--- src/rtl/clk_step_ctrl.sv ---
// Run/halt/single-step clock-enable controller for the emulated AES core, with reset-release sequencing.
// Optional enabled-cycle counter on cycle_count when CLK_CTRL_CYCLE_CNT_EN is defined (tied to 0 otherwise).
module clk_step_ctrl #(
  parameter int HOLD_CYCLES = 16,
  parameter int CNT_W       = 16
) (
  input  logic             clk,
  input  logic             rst_n,
  input  logic             run_req,
  input  logic             halt_req,
  input  logic             step_req,
  input  logic [CNT_W-1:0] step_count,
  output logic             core_rst_n,
  output logic             core_clk_en,
  output logic             busy,
  output logic             step_done,
  output logic [1:0]       state,
  output logic [31:0]      cycle_count
);

  typedef enum logic [1:0] {
    S_HOLD     = 2'd0,
    S_HALTED   = 2'd1,
    S_RUNNING  = 2'd2,
    S_STEPPING = 2'd3
  } state_e;

  localparam int HOLD_W = (HOLD_CYCLES > 1) ? $clog2(HOLD_CYCLES) : 1;
  localparam logic [HOLD_W-1:0] HOLD_INIT = HOLD_W'(HOLD_CYCLES - 1);

  logic [1:0]        sync_q, sync_d;
  state_e            state_q, state_d;
  logic [HOLD_W-1:0] hold_q, hold_d;
  logic [CNT_W-1:0]  step_q, step_d;
  logic              core_rst_n_q, core_rst_n_d;
  logic              clk_en_q, clk_en_d;
  logic              busy_q, busy_d;
  logic              done_q, done_d;
  logic              rst_sync;

  assign rst_sync = sync_q[1];

  always_comb begin
    sync_d       = {sync_q[0], 1'b1};
    state_d      = state_q;
    hold_d       = hold_q;
    step_d       = step_q;
    core_rst_n_d = core_rst_n_q;
    clk_en_d     = clk_en_q;
    done_d       = 1'b0;

    case (state_q)
      S_HOLD: begin
        if (rst_sync) begin
          if (hold_q == '0) begin
            state_d      = S_HALTED;
            core_rst_n_d = 1'b1;
          end else begin
            hold_d = hold_q - 1'b1;
          end
        end
      end
      S_HALTED: begin
        // halt_req outranks the others even when it has nothing to stop
        if (halt_req) begin
          state_d = S_HALTED;
        end else if (step_req && (step_count != '0)) begin
          state_d  = S_STEPPING;
          step_d   = step_count - 1'b1;
          clk_en_d = 1'b1;
        end else if (run_req) begin
          state_d  = S_RUNNING;
          clk_en_d = 1'b1;
        end
      end
      S_RUNNING: begin
        if (halt_req) begin
          state_d  = S_HALTED;
          clk_en_d = 1'b0;
        end
      end
      S_STEPPING: begin
        // step_q holds the enabled cycles still owed after the current one
        if (halt_req) begin
          state_d  = S_HALTED;
          clk_en_d = 1'b0;
          step_d   = '0;
        end else if (step_q == '0) begin
          state_d  = S_HALTED;
          clk_en_d = 1'b0;
          done_d   = 1'b1;
        end else begin
          step_d = step_q - 1'b1;
        end
      end
      default: state_d = S_HOLD;
    endcase

    busy_d = (state_d == S_RUNNING) || (state_d == S_STEPPING);
  end

  always_ff @(posedge clk or negedge rst_n) begin
    if (!rst_n) begin
      sync_q       <= 2'b00;
      state_q      <= S_HOLD;
      hold_q       <= HOLD_INIT;
      step_q       <= '0;
      core_rst_n_q <= 1'b0;
      clk_en_q     <= 1'b0;
      busy_q       <= 1'b0;
      done_q       <= 1'b0;
    end else begin
      sync_q       <= sync_d;
      state_q      <= state_d;
      hold_q       <= hold_d;
      step_q       <= step_d;
      core_rst_n_q <= core_rst_n_d;
      clk_en_q     <= clk_en_d;
      busy_q       <= busy_d;
      done_q       <= done_d;
    end
  end

  assign core_rst_n  = core_rst_n_q;
  assign core_clk_en = clk_en_q;
  assign busy        = busy_q;
  assign step_done   = done_q;
  assign state       = state_q;

`ifdef CLK_CTRL_CYCLE_CNT_EN
  logic [31:0] cyc_q, cyc_d;

  assign cyc_d = cyc_q + {31'b0, clk_en_q};

  always_ff @(posedge clk or negedge rst_n) begin
    if (!rst_n) begin
      cyc_q <= '0;
    end else begin
      cyc_q <= cyc_d;
    end
  end

  assign cycle_count = cyc_q;
`else
  assign cycle_count = '0;
`endif

endmodule

--- config.mk ---
export PLATFORM = asap7
export DESIGN_NAME = clk_step_ctrl
export DESIGN_NICKNAME = d
export VERILOG_FILES = /design/src/rtl/clk_step_ctrl.sv
export SDC_FILE = /design/constraint.sdc
export NUM_CORES = 1
export LEC_CHECK = 0
export ABC_AREA = 1
export BUFFER_PORTS_ARGS = -buffer_cell BUFx2_ASAP7_75t_R
export CELL_PAD_IN_SITES_DETAIL_PLACEMENT = 1
export CELL_PAD_IN_SITES_GLOBAL_PLACEMENT = 2
export CORE_UTILIZATION = 30
export CORNER = WC
export CTS_CLUSTER_SIZE = 20
export DETAILED_ROUTE_END_ITERATION = 6
export PLACE_DENSITY_LB_ADDON = 0.1
export SLEW_MARGIN = 10
export SYNTH_ARGS = -nofsm -noshare
export SYNTH_HDL_FRONTEND = slang
export SYNTH_SLANG_ARGS = --single-unit
--- constraint.sdc ---
# times in ps, capacitances in fF
create_clock -name clk -period 502 [get_ports clk]
set_clock_uncertainty 15 [all_clocks]
set_input_delay 50.2 -clock clk [delete_from_list [all_inputs] [get_ports clk]]
set_output_delay 50.2 -clock clk [all_outputs]
set_load 2 [all_outputs]
==> results.py, run 1 <==
metrics = {
    "outcome": {
        "status": "completed",
    },
    "final_layout": {
        "syn2layout_area_growth_pct": 18.50,
        "nets": 360,
        "layout-drive-gt1-share_pct": 31.36,
        "antenna_cells": 0,
        "final_util_pct": 36.35,
        "finalNonFillerCells": 414,
        "fillers": 698,
    },
    "pwr": {
        "cellLeakagePower_uw": 0.3360,
        "peakVddDrop_uv": 2423,
        "p_per_area_nw_per_um2": 7920,
    },
    "place": {
        "place_ws_ps": 37.63,
        "hpwl_microns": 552.8,
        "gp_congestion": 0.5292,
        "dp_cells": 407,
        "io_buffers": 26,
    },
    "yosys": {
        "synth_fa_ha_area_share_pct": 0,
        "synth_comb_area_leader": "simple AND/OR/NAND/NOR gates",
        "mappedNetlistArea_sq_um": 32.63,
        "yosys_warnings": 1,
        "synth-simple-area-share_pct": 24.71,
        "synth_xor_area_share_pct": 8.356,
        "yosysUniqueCellTypes": 29,
        "synthCells": 265,
        "avgSynthCellArea_sq_um": 0.1231,
        "ys_seq_area_share_pct": 31.37,
        "synth_compound_area_share_pct": 23.24,
        "yosys_register_bits": 27,
    },
    "worst_setup_path": {
        "critPathMaxFanout": 11,
        "timing.critical_path.buf_inv": 1,
        "slowest_delay_ps": 122,
        "crit_arrival_ps": 517,
        "worstSetupPathDepth": 9,
        "r2r_setup_slack_ps": 23,
        "crit_path_cell_trace": "NAND2x1, NOR2x2, NAND3x2, NOR2x1, AOI21x1, NAND2x2, BUFx6f, NAND2x1, OA21x2",
        "rr_startpoint": "step_q[5]",
        "cpMostUsedCell": "NAND2x1",
        "worst-setup-path-type": "reg -> reg",
        "start_kind": "register",
        "crit_family": "simple AND/OR/NAND/NOR gates",
        "cp-end-kind": "register",
        "r2r-end": "step_q[0]",
        "worst_ep_required_time_ps": 540,
        "worstRegToRegCells": 9,
        "cp-startpoint": "step_q[5]",
        "worst_path_max_delay_cell": "DFFASRHQNx1",
    },
    "clock_network": {
        "clk_pin_slew_ps": 77,
        "cts_root_buf": "BUFx2",
        "cts_tree": "done",
        "htreeDepth": 1,
        "cts_sinks": 27,
        "clk_latency_ps": 79,
        "cts_buffers": 3,
        "cts_buffer_depth": 2,
    },
    "global_routing": {
        "grt_start_max_net_pins": 27,
        "grt_pass1_wl_mm": 1.084,
        "track_usage_pct": 5.508,
        "grt-ovfl-total": 0,
        "grt_pass1_vias": 2326,
    },
    "sta": {
        "tns_ps": 0,
        "worst_pin_slew_ps": 195.0,
        "rsz0062_at_grt": "no",
        "period_minus_slack_ps": 478.8,
        "hold_violations": 0,
        "finalCritPeriodShare_pct": 95.37,
        "setup_ws_ps": 23.23,
        "setup_viol": 0,
        "max_freq_mhz": 2089,
        "drv_slew": 0,
        "slew-limit-headroom_pct": 39.06,
    },
    "route": {
        "finalWirelength_microns": 677,
        "wire_per_inst_microns": 1.635,
        "drcViolationCount": 0,
        "avgViaCountPerCell": 5.551,
        "wl_m3_microns": 336,
        "wl_m4_microns": 35,
        "postRouteAntennaNets": 0,
        "drt_iter0_drc": 47,
        "num_vias": 2298,
        "wl_m2_microns": 272,
        "first_pass_iters": 2,
    },
    "floorplan": {
        "die_y_microns": 12.43,
        "core_region_area_sq_um": 106.4,
        "num_rows": 38,
        "ios": 59,
        "die_width_microns": 12.43,
        "start_util_pct": 30.67,
        "dieArea_sq_um": 154.5,
    },
    "hold_path": {
        "hold_start": "run_req",
        "min_path_cells": 4,
        "min_path_type": "in -> reg",
        "whs_endpoint": "core_clk_en",
    },
    "flow_run": {
        "max_cap_viol_count": 0,
    },
}
[worst reg2reg max path, delay by kind of cell (launching register included)]
kind            cells  stage delay (ps)
buf+inv             1               48
compound gates      2               64
simple gates        6              204
flops               1              122
[worst max path at each step]
| stage | to | slack (ps) |
|---|---|---|
| after floorplan | step_q[0] | 12 |
| after global placement | step_q[1] | 41 |
| after detailed placement | step_q[0] | 38 |
| after CTS | step_q[0] | 19 |
| after global routing | step_q[0] | 3 |
| final | step_q[0] | 23 |
[Yosys cell counts]
library cell / count / share of area [%]
NAND3x1: 1 / 0.49
XOR2x2: 8 / 3.9
OAI21x1: 17 / 6.1
OR3x1: 2 / 0.54
XNOR2x2: 9 / 4.4
OR2x2: 2 / 0.54
NOR2x1: 22 / 5.9
NAND2x2: 3 / 1.3
INVx1: 27 / 3.6
INVx2: 2 / 0.36
NAND3x2: 1 / 0.89
AOI21x1: 16 / 5.7
BUFx6f: 1 / 0.45
AO21x2: 1 / 0.31
BUFx3: 1 / 0.27
NOR3x1: 1 / 0.49
AO32x1: 3 / 1.1
NOR2x2: 4 / 1.8
AO21x1: 20 / 5.4
OR4x1: 1 / 0.31
TIEHIx1: 1 / 0.13
AND2x2: 11 / 2.9
BUFx2: 33 / 7.4
AND3x1: 3 / 0.80
OA21x2: 15 / 4.7
AND4x1: 2 / 0.63
TIELOx1: 1 / 0.13
NAND2x1: 30 / 8.0
DFFASRHQNx1: 27 / 31
[registers in the layout (all words and copies together), names as in the netlist]
signal and count:
step_q 16, core_rst_n 1, hold_q 4, step_done 1
state 1, busy 1, sync_q 2, core_clk_en 1
[metrics by stage]
| stage | hold WS [ps] | area (sq um) | total power, uW |
|---|---|---|---|
| global placement | 53.56 | 38.02 | 281.2 |
| global route | 0.6976 | 38.67 | 320.7 |
| detailed placement | 54.69 | 38.02 | 281.7 |
| finish | 2.890 | 38.67 | 306.3 |
| floorplan | -7.642 | 35.17 | 245.1 |
| CTS | 0.9574 | 38.67 | 309.7 |
[where the power goes]
| part | leakage [uW] | switching [uW] | internal (uW) |
|---|---|---|---|
| Clock | 0.00707 | 15.6 | 11.4 |
| Sequential | 0.0630 | 14.8 | 71.8 |
| Combinational | 0.266 | 102 | 90.2 |
[cell type report]
| type | instances | area [sq um] | area share, % |
|---|---|---|---|
| Tap cell | 76 | 2.216 | 5.732 |
| Tie cell | 60 | 2.624 | 6.787 |
| Clock buffer | 4 | 0.4228 | 1.094 |
| Sequential cell | 27 | 10.24 | 26.47 |
| Timing Repair Buffer | 46 | 3.499 | 9.050 |
| Inverter | 29 | 1.298 | 3.356 |
| Multi-Input combinational cell | 172 | 18.37 | 47.51 |
[cells by family after synthesis]
| logic type | count (synthesis) |
|---|---|
| compound gates | 72 |
| flops | 27 |
| buf+inv | 64 |
| other cells | 2 |
| xor+xnor | 17 |
| simple gates | 83 |
[cells in the final DEF (no fill, tap or decap), drive strengths merged]
cell / instances
AND3: 3
AND4: 2
AO21: 21
OA21: 15
INV: 29
XOR2: 8
TIEHI: 28
NOR3: 1
NOR2: 26
AO32: 3
OAI21: 17
TIELO: 32
OR4: 1
XNOR2: 9
AOI21: 16
AND2: 11
NAND2: 33
DFFASRHQN: 27
BUF: 50
OR2: 2
OR3: 2
NAND3: 2
[per-layer routing]
layer	global-route usage, %	part of all wire (%)	vias to the layer above
M1	-	-	905
M2	11.72	40	1277
M3	11.58	50	75
M4	1.921	5.2	41
M5	1.551	4.9	0
M6	0	0	0
M7	0	0	-
[repair_timing]
action                                 CTS  global route
hold buffers                             3             0
setup buffers                            0             0
endpoints found under the hold margin   23             0
resized for setup                        0             0
Note: power is estimated with default switching activity, not from simulation.
==> inputs of run 2 (changes only) <==
- CORE_ASPECT_RATIO: unset -> 0.8
==> run 2 against run 1 <==
Setup slack better by 0.50 ps. Global-route usage up 0.24 points. Critical path type unchanged. Count of clock-buffer cells in the layout unchanged. Critical path depth down 1. Clock power up 12%. Non-clock buffer count up 8. Critical endpoint is now step_q[13]. Worst hold slack about the same. Wire length up 2.4%.
==> results.py, run 2 (synthesis gave the netlist of run 1 again) <==
metrics = {
    "outcome": {
        "status": "completed",
    },
    "final_layout": {
        "final_common_cell": "BUFx2",
        "nets": 368,
        "finalNonFillerCells": 414,
        "multi_input_area_sq_um": 18.37,
        "layout-drive-gt1-share_pct": 32.95,
        "syn2layout_area_growth_pct": 19.39,
        "largest_register": "step_q",
        "regArea_sq_um": 10.24,
        "largest_register_ffs": 16,
        "fillers": 699,
        "top_regs": "step_q x16, hold_q x4, sync_q x2",
        "antenna_cells": 0,
        "final_cell_mix": "BUFx2, TIELOx1, NAND2x1, TIEHIx1",
    },
    "worst_setup_path": {
        "worst_ep_required_time_ps": 539,
        "crit_arrival_ps": 515,
        "start_kind": "register",
        "critPathMaxFanout": 18,
        "rr_startpoint": "step_q[4]",
        "r2r_setup_slack_ps": 24,
        "cp-end-kind": "register",
        "worstRegToRegCells": 8,
        "worst-setup-path-type": "reg -> reg",
        "r2r-end": "step_q[13]",
    },
    "hold_path": {
        "hold_start": "run_req",
        "min_path_type": "in -> reg",
        "whs_endpoint": "core_clk_en",
        "min_path_cells": 4,
    },
    "pwr": {
        "combPwrFrac_pct": 63.3,
        "p_per_area_nw_per_um2": 8067,
        "p_switching_uw": 133.9,
        "seqPwrFrac_pct": 27.0,
        "cell_internal_pwr_uw": 180.0,
        "cellLeakagePower_uw": 0.3441,
        "clkPwrFrac_pct": 9.7,
        "peakVddDrop_uv": 1946,
        "switching_share_pct": 42.61,
    },
    "global_routing": {
        "grt_pass1_wl_mm": 1.102,
        "grtUsagem2_pct": 14.20,
        "grt_start_max_net_pins": 28,
        "grtUsagem4_pct": 2.002,
        "track_usage_pct": 5.750,
        "grt-ovfl-total": 0,
        "grt_busiest_layer": "M2",
        "grt_pass1_vias": 2293,
        "globalRoutem3Util_pct": 10.51,
    },
    "floorplan": {
        "num_rows": 34,
        "ios": 59,
        "dieArea_sq_um": 154.7,
        "die_y_microns": 11.33,
        "die_width_microns": 13.66,
        "start_util_pct": 30.62,
        "core_region_area_sq_um": 106.6,
    },
    "route": {
        "drcViolationCount": 0,
        "wire_per_inst_microns": 1.674,
        "num_vias": 2297,
        "drt_iter0_drc": 25,
        "postRouteAntennaNets": 0,
        "avgViaCountPerCell": 5.548,
        "finalWirelength_microns": 693,
        "first_pass_iters": 3,
    },
    "clock_network": {
        "cts_buffer_depth": 2,
        "cts_sinks": 27,
        "htreeDepth": 1,
        "clk_latency_ps": 79,
        "cts_buffers": 3,
        "cts_root_buf": "BUFx4",
        "clk_pin_slew_ps": 43,
        "cts_tree": "done",
    },
    "sta": {
        "setup_viol": 0,
        "tns_ps": 0,
        "drv_slew": 0,
        "finalCritPeriodShare_pct": 95.27,
        "hold_violations": 0,
        "slew-limit-headroom_pct": 36.29,
        "worst_pin_slew_ps": 203.9,
        "rsz0062_at_grt": "no",
        "period_minus_slack_ps": 478.3,
        "max_freq_mhz": 2091,
    },
    "place": {
        "hpwl_microns": 580.2,
        "dp_cells": 409,
        "io_buffers": 26,
        "gp_congestion": 0.5166,
    },
    "flow_run": {
        "max_cap_viol_count": 0,
    },
}
run 2: metrics by stage:
stage,utilization [%],power (uW),worst slack [ps],instance area [sq um],hold WS (ps)
floorplan,-,245.1,11.53,35.17,-7.642
global placement,36.01,287.2,26.10,38.37,53.31
detailed placement,36.01,286.8,27.46,38.37,53.82
CTS,36.55,317.5,22.44,38.96,1.792
global route,36.55,330.4,4.191,38.96,5.847
finish,36.55,314.3,23.73,38.96,2.864
run 2: what timing repair did:
item	CTS	global route
resized for setup	0	0
setup buffers	0	0
hold buffers	1	0
endpoints found under the hold margin	23	0
run 2: critical path, stage by stage, from the launching register on:
cell and delay [ps]:
DFFASRHQNx1 109, NAND2x1 54, NOR2x2 39, NAND3x2 33, NOR2x1 28, AOI21x1 31, NAND2x2 54, BUFx2 61
OAI21x1 24
run 2: routing by layer:
metal,vias to the layer above,wire length [microns]
M1,921,-
M2,1247,309
M3,90,304
M4,39,46
M5,0,33
M6,0,0
M7,-,0
run 2: final cells by class:
| class | instances | share of cell area (%) |
|---|---|---|
| multi-input cells | 172 | 47.16 |
| flip-flops and latches | 27 | 26.27 |
| repair buffers | 54 | 10.10 |
| tie cells | 60 | 6.737 |
| well taps | 68 | 5.090 |
| inverters | 29 | 3.331 |
| clock buffers | 4 | 1.310 |
run 2: how the worst max path moves through the flow:
| stage | from | slack [ps] | depth (start not counted) | endpoint |
|---|---|---|---|---|
| finish | step_q[4] | 24 | 8 | step_q[13] |
| global route | step_q[4] | 4 | 8 | step_q[13] |
| CTS | step_q[4] | 22 | 8 | step_q[13] |
| detailed placement | step_count[5] | 27 | 12 | busy |
| global placement | step_q[4] | 26 | 8 | step_q[13] |
| floorplan | step_q[4] | 12 | 9 | step_q[0] |
run 2: power by group through the flow:
stage | clock network (uW) | registers [uW] | logic, uW
2_1_floorplan | 0 | 90.9 | 154
3_3_place_gp | 0 | 86.2 | 201
3_5_place_dp | 0 | 86.2 | 201
4_1_cts | 31.4 | 84.9 | 201
5_1_grt | 32.7 | 86.1 | 212
6_report | 30.4 | 84.8 | 199
==> inputs of run 3 (changes only) <==
- CORE_MARGIN: unset -> 0.75
==> run 3 against run 2 <==
Worst hold slack worse by 2.2 ps. Sequential power is 2% lower. Count of clock-buffer cells in the layout unchanged. Design area up 0.60%. Wire length decreased by 1.2%. Combinational power barely moved. Cell count increased by 1.2%. Setup slack gained 0.46 ps. Largest cell class unchanged.
==> results.py, run 3 (synthesis gave the netlist of run 1 again) <==
metrics = {
    "outcome": {
        "status": "completed",
    },
    "worst_setup_path": {
        "worst_path_max_delay_cell": "DFFASRHQNx1",
        "timing.critical_path.buf_inv": 2,
        "worst_ep_required_time_ps": 546,
        "crit_path_cell_trace": "INVx1, OR4x1, NOR2x1, AOI21x1, NAND2x2, BUFx2, AOI21x1, AOI21x1",
        "worst-setup-path-type": "reg -> reg",
        "crit_arrival_ps": 522,
        "crit_family": "simple AND/OR/NAND/NOR gates",
        "cp-end-kind": "register",
        "cpMostUsedCell": "AOI21x1",
        "slowest_delay_ps": 96,
        "critPathMaxFanout": 21,
        "start_kind": "register",
    },
    "floorplan": {
        "num_rows": 34,
        "start_util_pct": 30.62,
        "die_width_microns": 13.16,
        "dieArea_sq_um": 142.5,
        "ios": 59,
        "die_y_microns": 10.83,
        "core_region_area_sq_um": 106.6,
    },
    "sta": {
        "finalCritPeriodShare_pct": 95.18,
        "slew-limit-headroom_pct": 35.55,
        "worst_pin_slew_ps": 206.2,
        "tns_ps": 0,
        "rsz0062_at_grt": "no",
        "max_freq_mhz": 2093,
        "hold_violations": 0,
        "hold_ws_ps": 0.6868,
        "setup_viol": 0,
        "period_minus_slack_ps": 477.8,
        "drv_slew": 0,
    },
    "route": {
        "wire_per_inst_microns": 1.635,
        "wl_m2_microns": 326,
        "wl_m4_microns": 41,
        "wl_m3_microns": 293,
        "drcViolationCount": 0,
        "postRouteAntennaNets": 0,
        "avgViaCountPerCell": 5.542,
        "drt_iter0_drc": 43,
        "num_vias": 2322,
        "first_pass_iters": 3,
        "finalWirelength_microns": 685,
    },
    "final_layout": {
        "final_cell_mix": "BUFx2, TIELOx1, NAND2x1, TIEHIx1",
        "antenna_cells": 0,
        "syn2layout_area_growth_pct": 20.11,
        "final_common_cell": "BUFx2",
        "top_regs": "step_q x16, hold_q x4, sync_q x2",
        "largest_register_ffs": 16,
        "nets": 373,
        "fillers": 711,
        "finalNonFillerCells": 419,
        "layout-drive-gt1-share_pct": 33.90,
        "largest_register": "step_q",
    },
    "clock_network": {
        "clk_latency_ps": 80,
        "cts_tree": "done",
        "cts_setup_buffers": 0,
        "cts_buffer_depth": 2,
        "cts_resized": 0,
        "cts_sinks": 27,
        "clk_pin_slew_ps": 45,
        "cts_root_buf": "BUFx4",
        "cts_buffers": 3,
        "htreeDepth": 1,
    },
    "pwr": {
        "combPwrFrac_pct": 64.9,
        "switching_share_pct": 43.10,
        "cellLeakagePower_uw": 0.3477,
        "seqPwrFrac_pct": 26.8,
        "p_per_area_nw_per_um2": 7948,
        "peakVddDrop_uv": 1950,
        "cell_internal_pwr_uw": 176.9,
        "clkPwrFrac_pct": 8.3,
        "p_switching_uw": 134.3,
    },
    "global_routing": {
        "grt_pass1_wl_mm": 1.107,
        "track_usage_pct": 6.172,
        "grt-ovfl-total": 0,
        "grt_pass1_vias": 2245,
        "grt_start_max_net_pins": 28,
    },
    "place": {
        "gp_congestion": 0.5392,
        "hpwl_microns": 569.1,
        "io_buffers": 26,
        "dp_cells": 414,
    },
    "flow_run": {
        "max_cap_viol_count": 0,
    },
    "hold_path": {
        "min_path_type": "in -> reg",
    },
}
## run 3: final timing paths
path,start,endpoint,slack [ps],depth (start not counted)
setup / recovery,step_q[15],step_q[15],24,8
hold / removal,run_req,core_clk_en,0.7,4
setup reg to reg,step_q[15],step_q[15],24,8
hold reg to reg,sync_q[0],sync_q[1],52,1
max in group asynchronous,rst_n,hold_q[3],370,2
min in group asynchronous,rst_n,sync_q[1],8,2
## run 3: timing repair
action	CTS	global route
hold buffers	1	0
hold endpoints to repair	23	0
endpoints found under the setup margin	0	1
## run 3: area by class of cell
class	instances	area (sq um)	area share (%)
Clock buffer	4	0.3791	0.9673
Inverter	29	1.298	3.311
Multi-Input combinational cell	172	18.37	46.88
Sequential cell	27	10.24	26.12
Tap cell	68	1.983	5.060
Tie cell	60	2.624	6.696
Timing Repair Buffer	59	4.301	10.97
## run 3: routing by layer
metal	GRT usage [%]	share of wire, %
M7	0	0
M6	0	0
M5	1.053	3.5
M4	1.955	6.0
M3	11.54	43
M2	15.38	48
## run 3: power groups by stage
stage	clock (uW)	sequential, uW	combinational [uW]
floorplan	0	90.9	154
global placement	0	84.8	204
detailed placement	0	85.0	205
CTS	26.4	83.6	205
global route	28.2	84.9	216
finish	25.9	83.3	202
## run 3: worst register-to-register path: stages, from the launching register on
cell,delay [ps]
DFFASRHQNx1,96
INVx1,27
OR4x1,72
NOR2x1,27
AOI21x1,27
NAND2x2,83
BUFx2,71
AOI21x1,21
AOI21x1,18
## run 3: per-stage QoR
stage | cell area [sq um] | utilization, % | setup WS (ps) | power [uW]
2_1_floorplan | 35.17 | - | 11.53 | 245.1
3_3_place_gp | 38.74 | 36.35 | 23.33 | 288.6
3_5_place_dp | 38.74 | 36.35 | 17.76 | 289.6
4_1_cts | 39.19 | 36.77 | 16.74 | 315.4
5_1_grt | 39.19 | 36.77 | 0.07017 | 328.9
6_report | 39.19 | 36.77 | 24.18 | 311.5
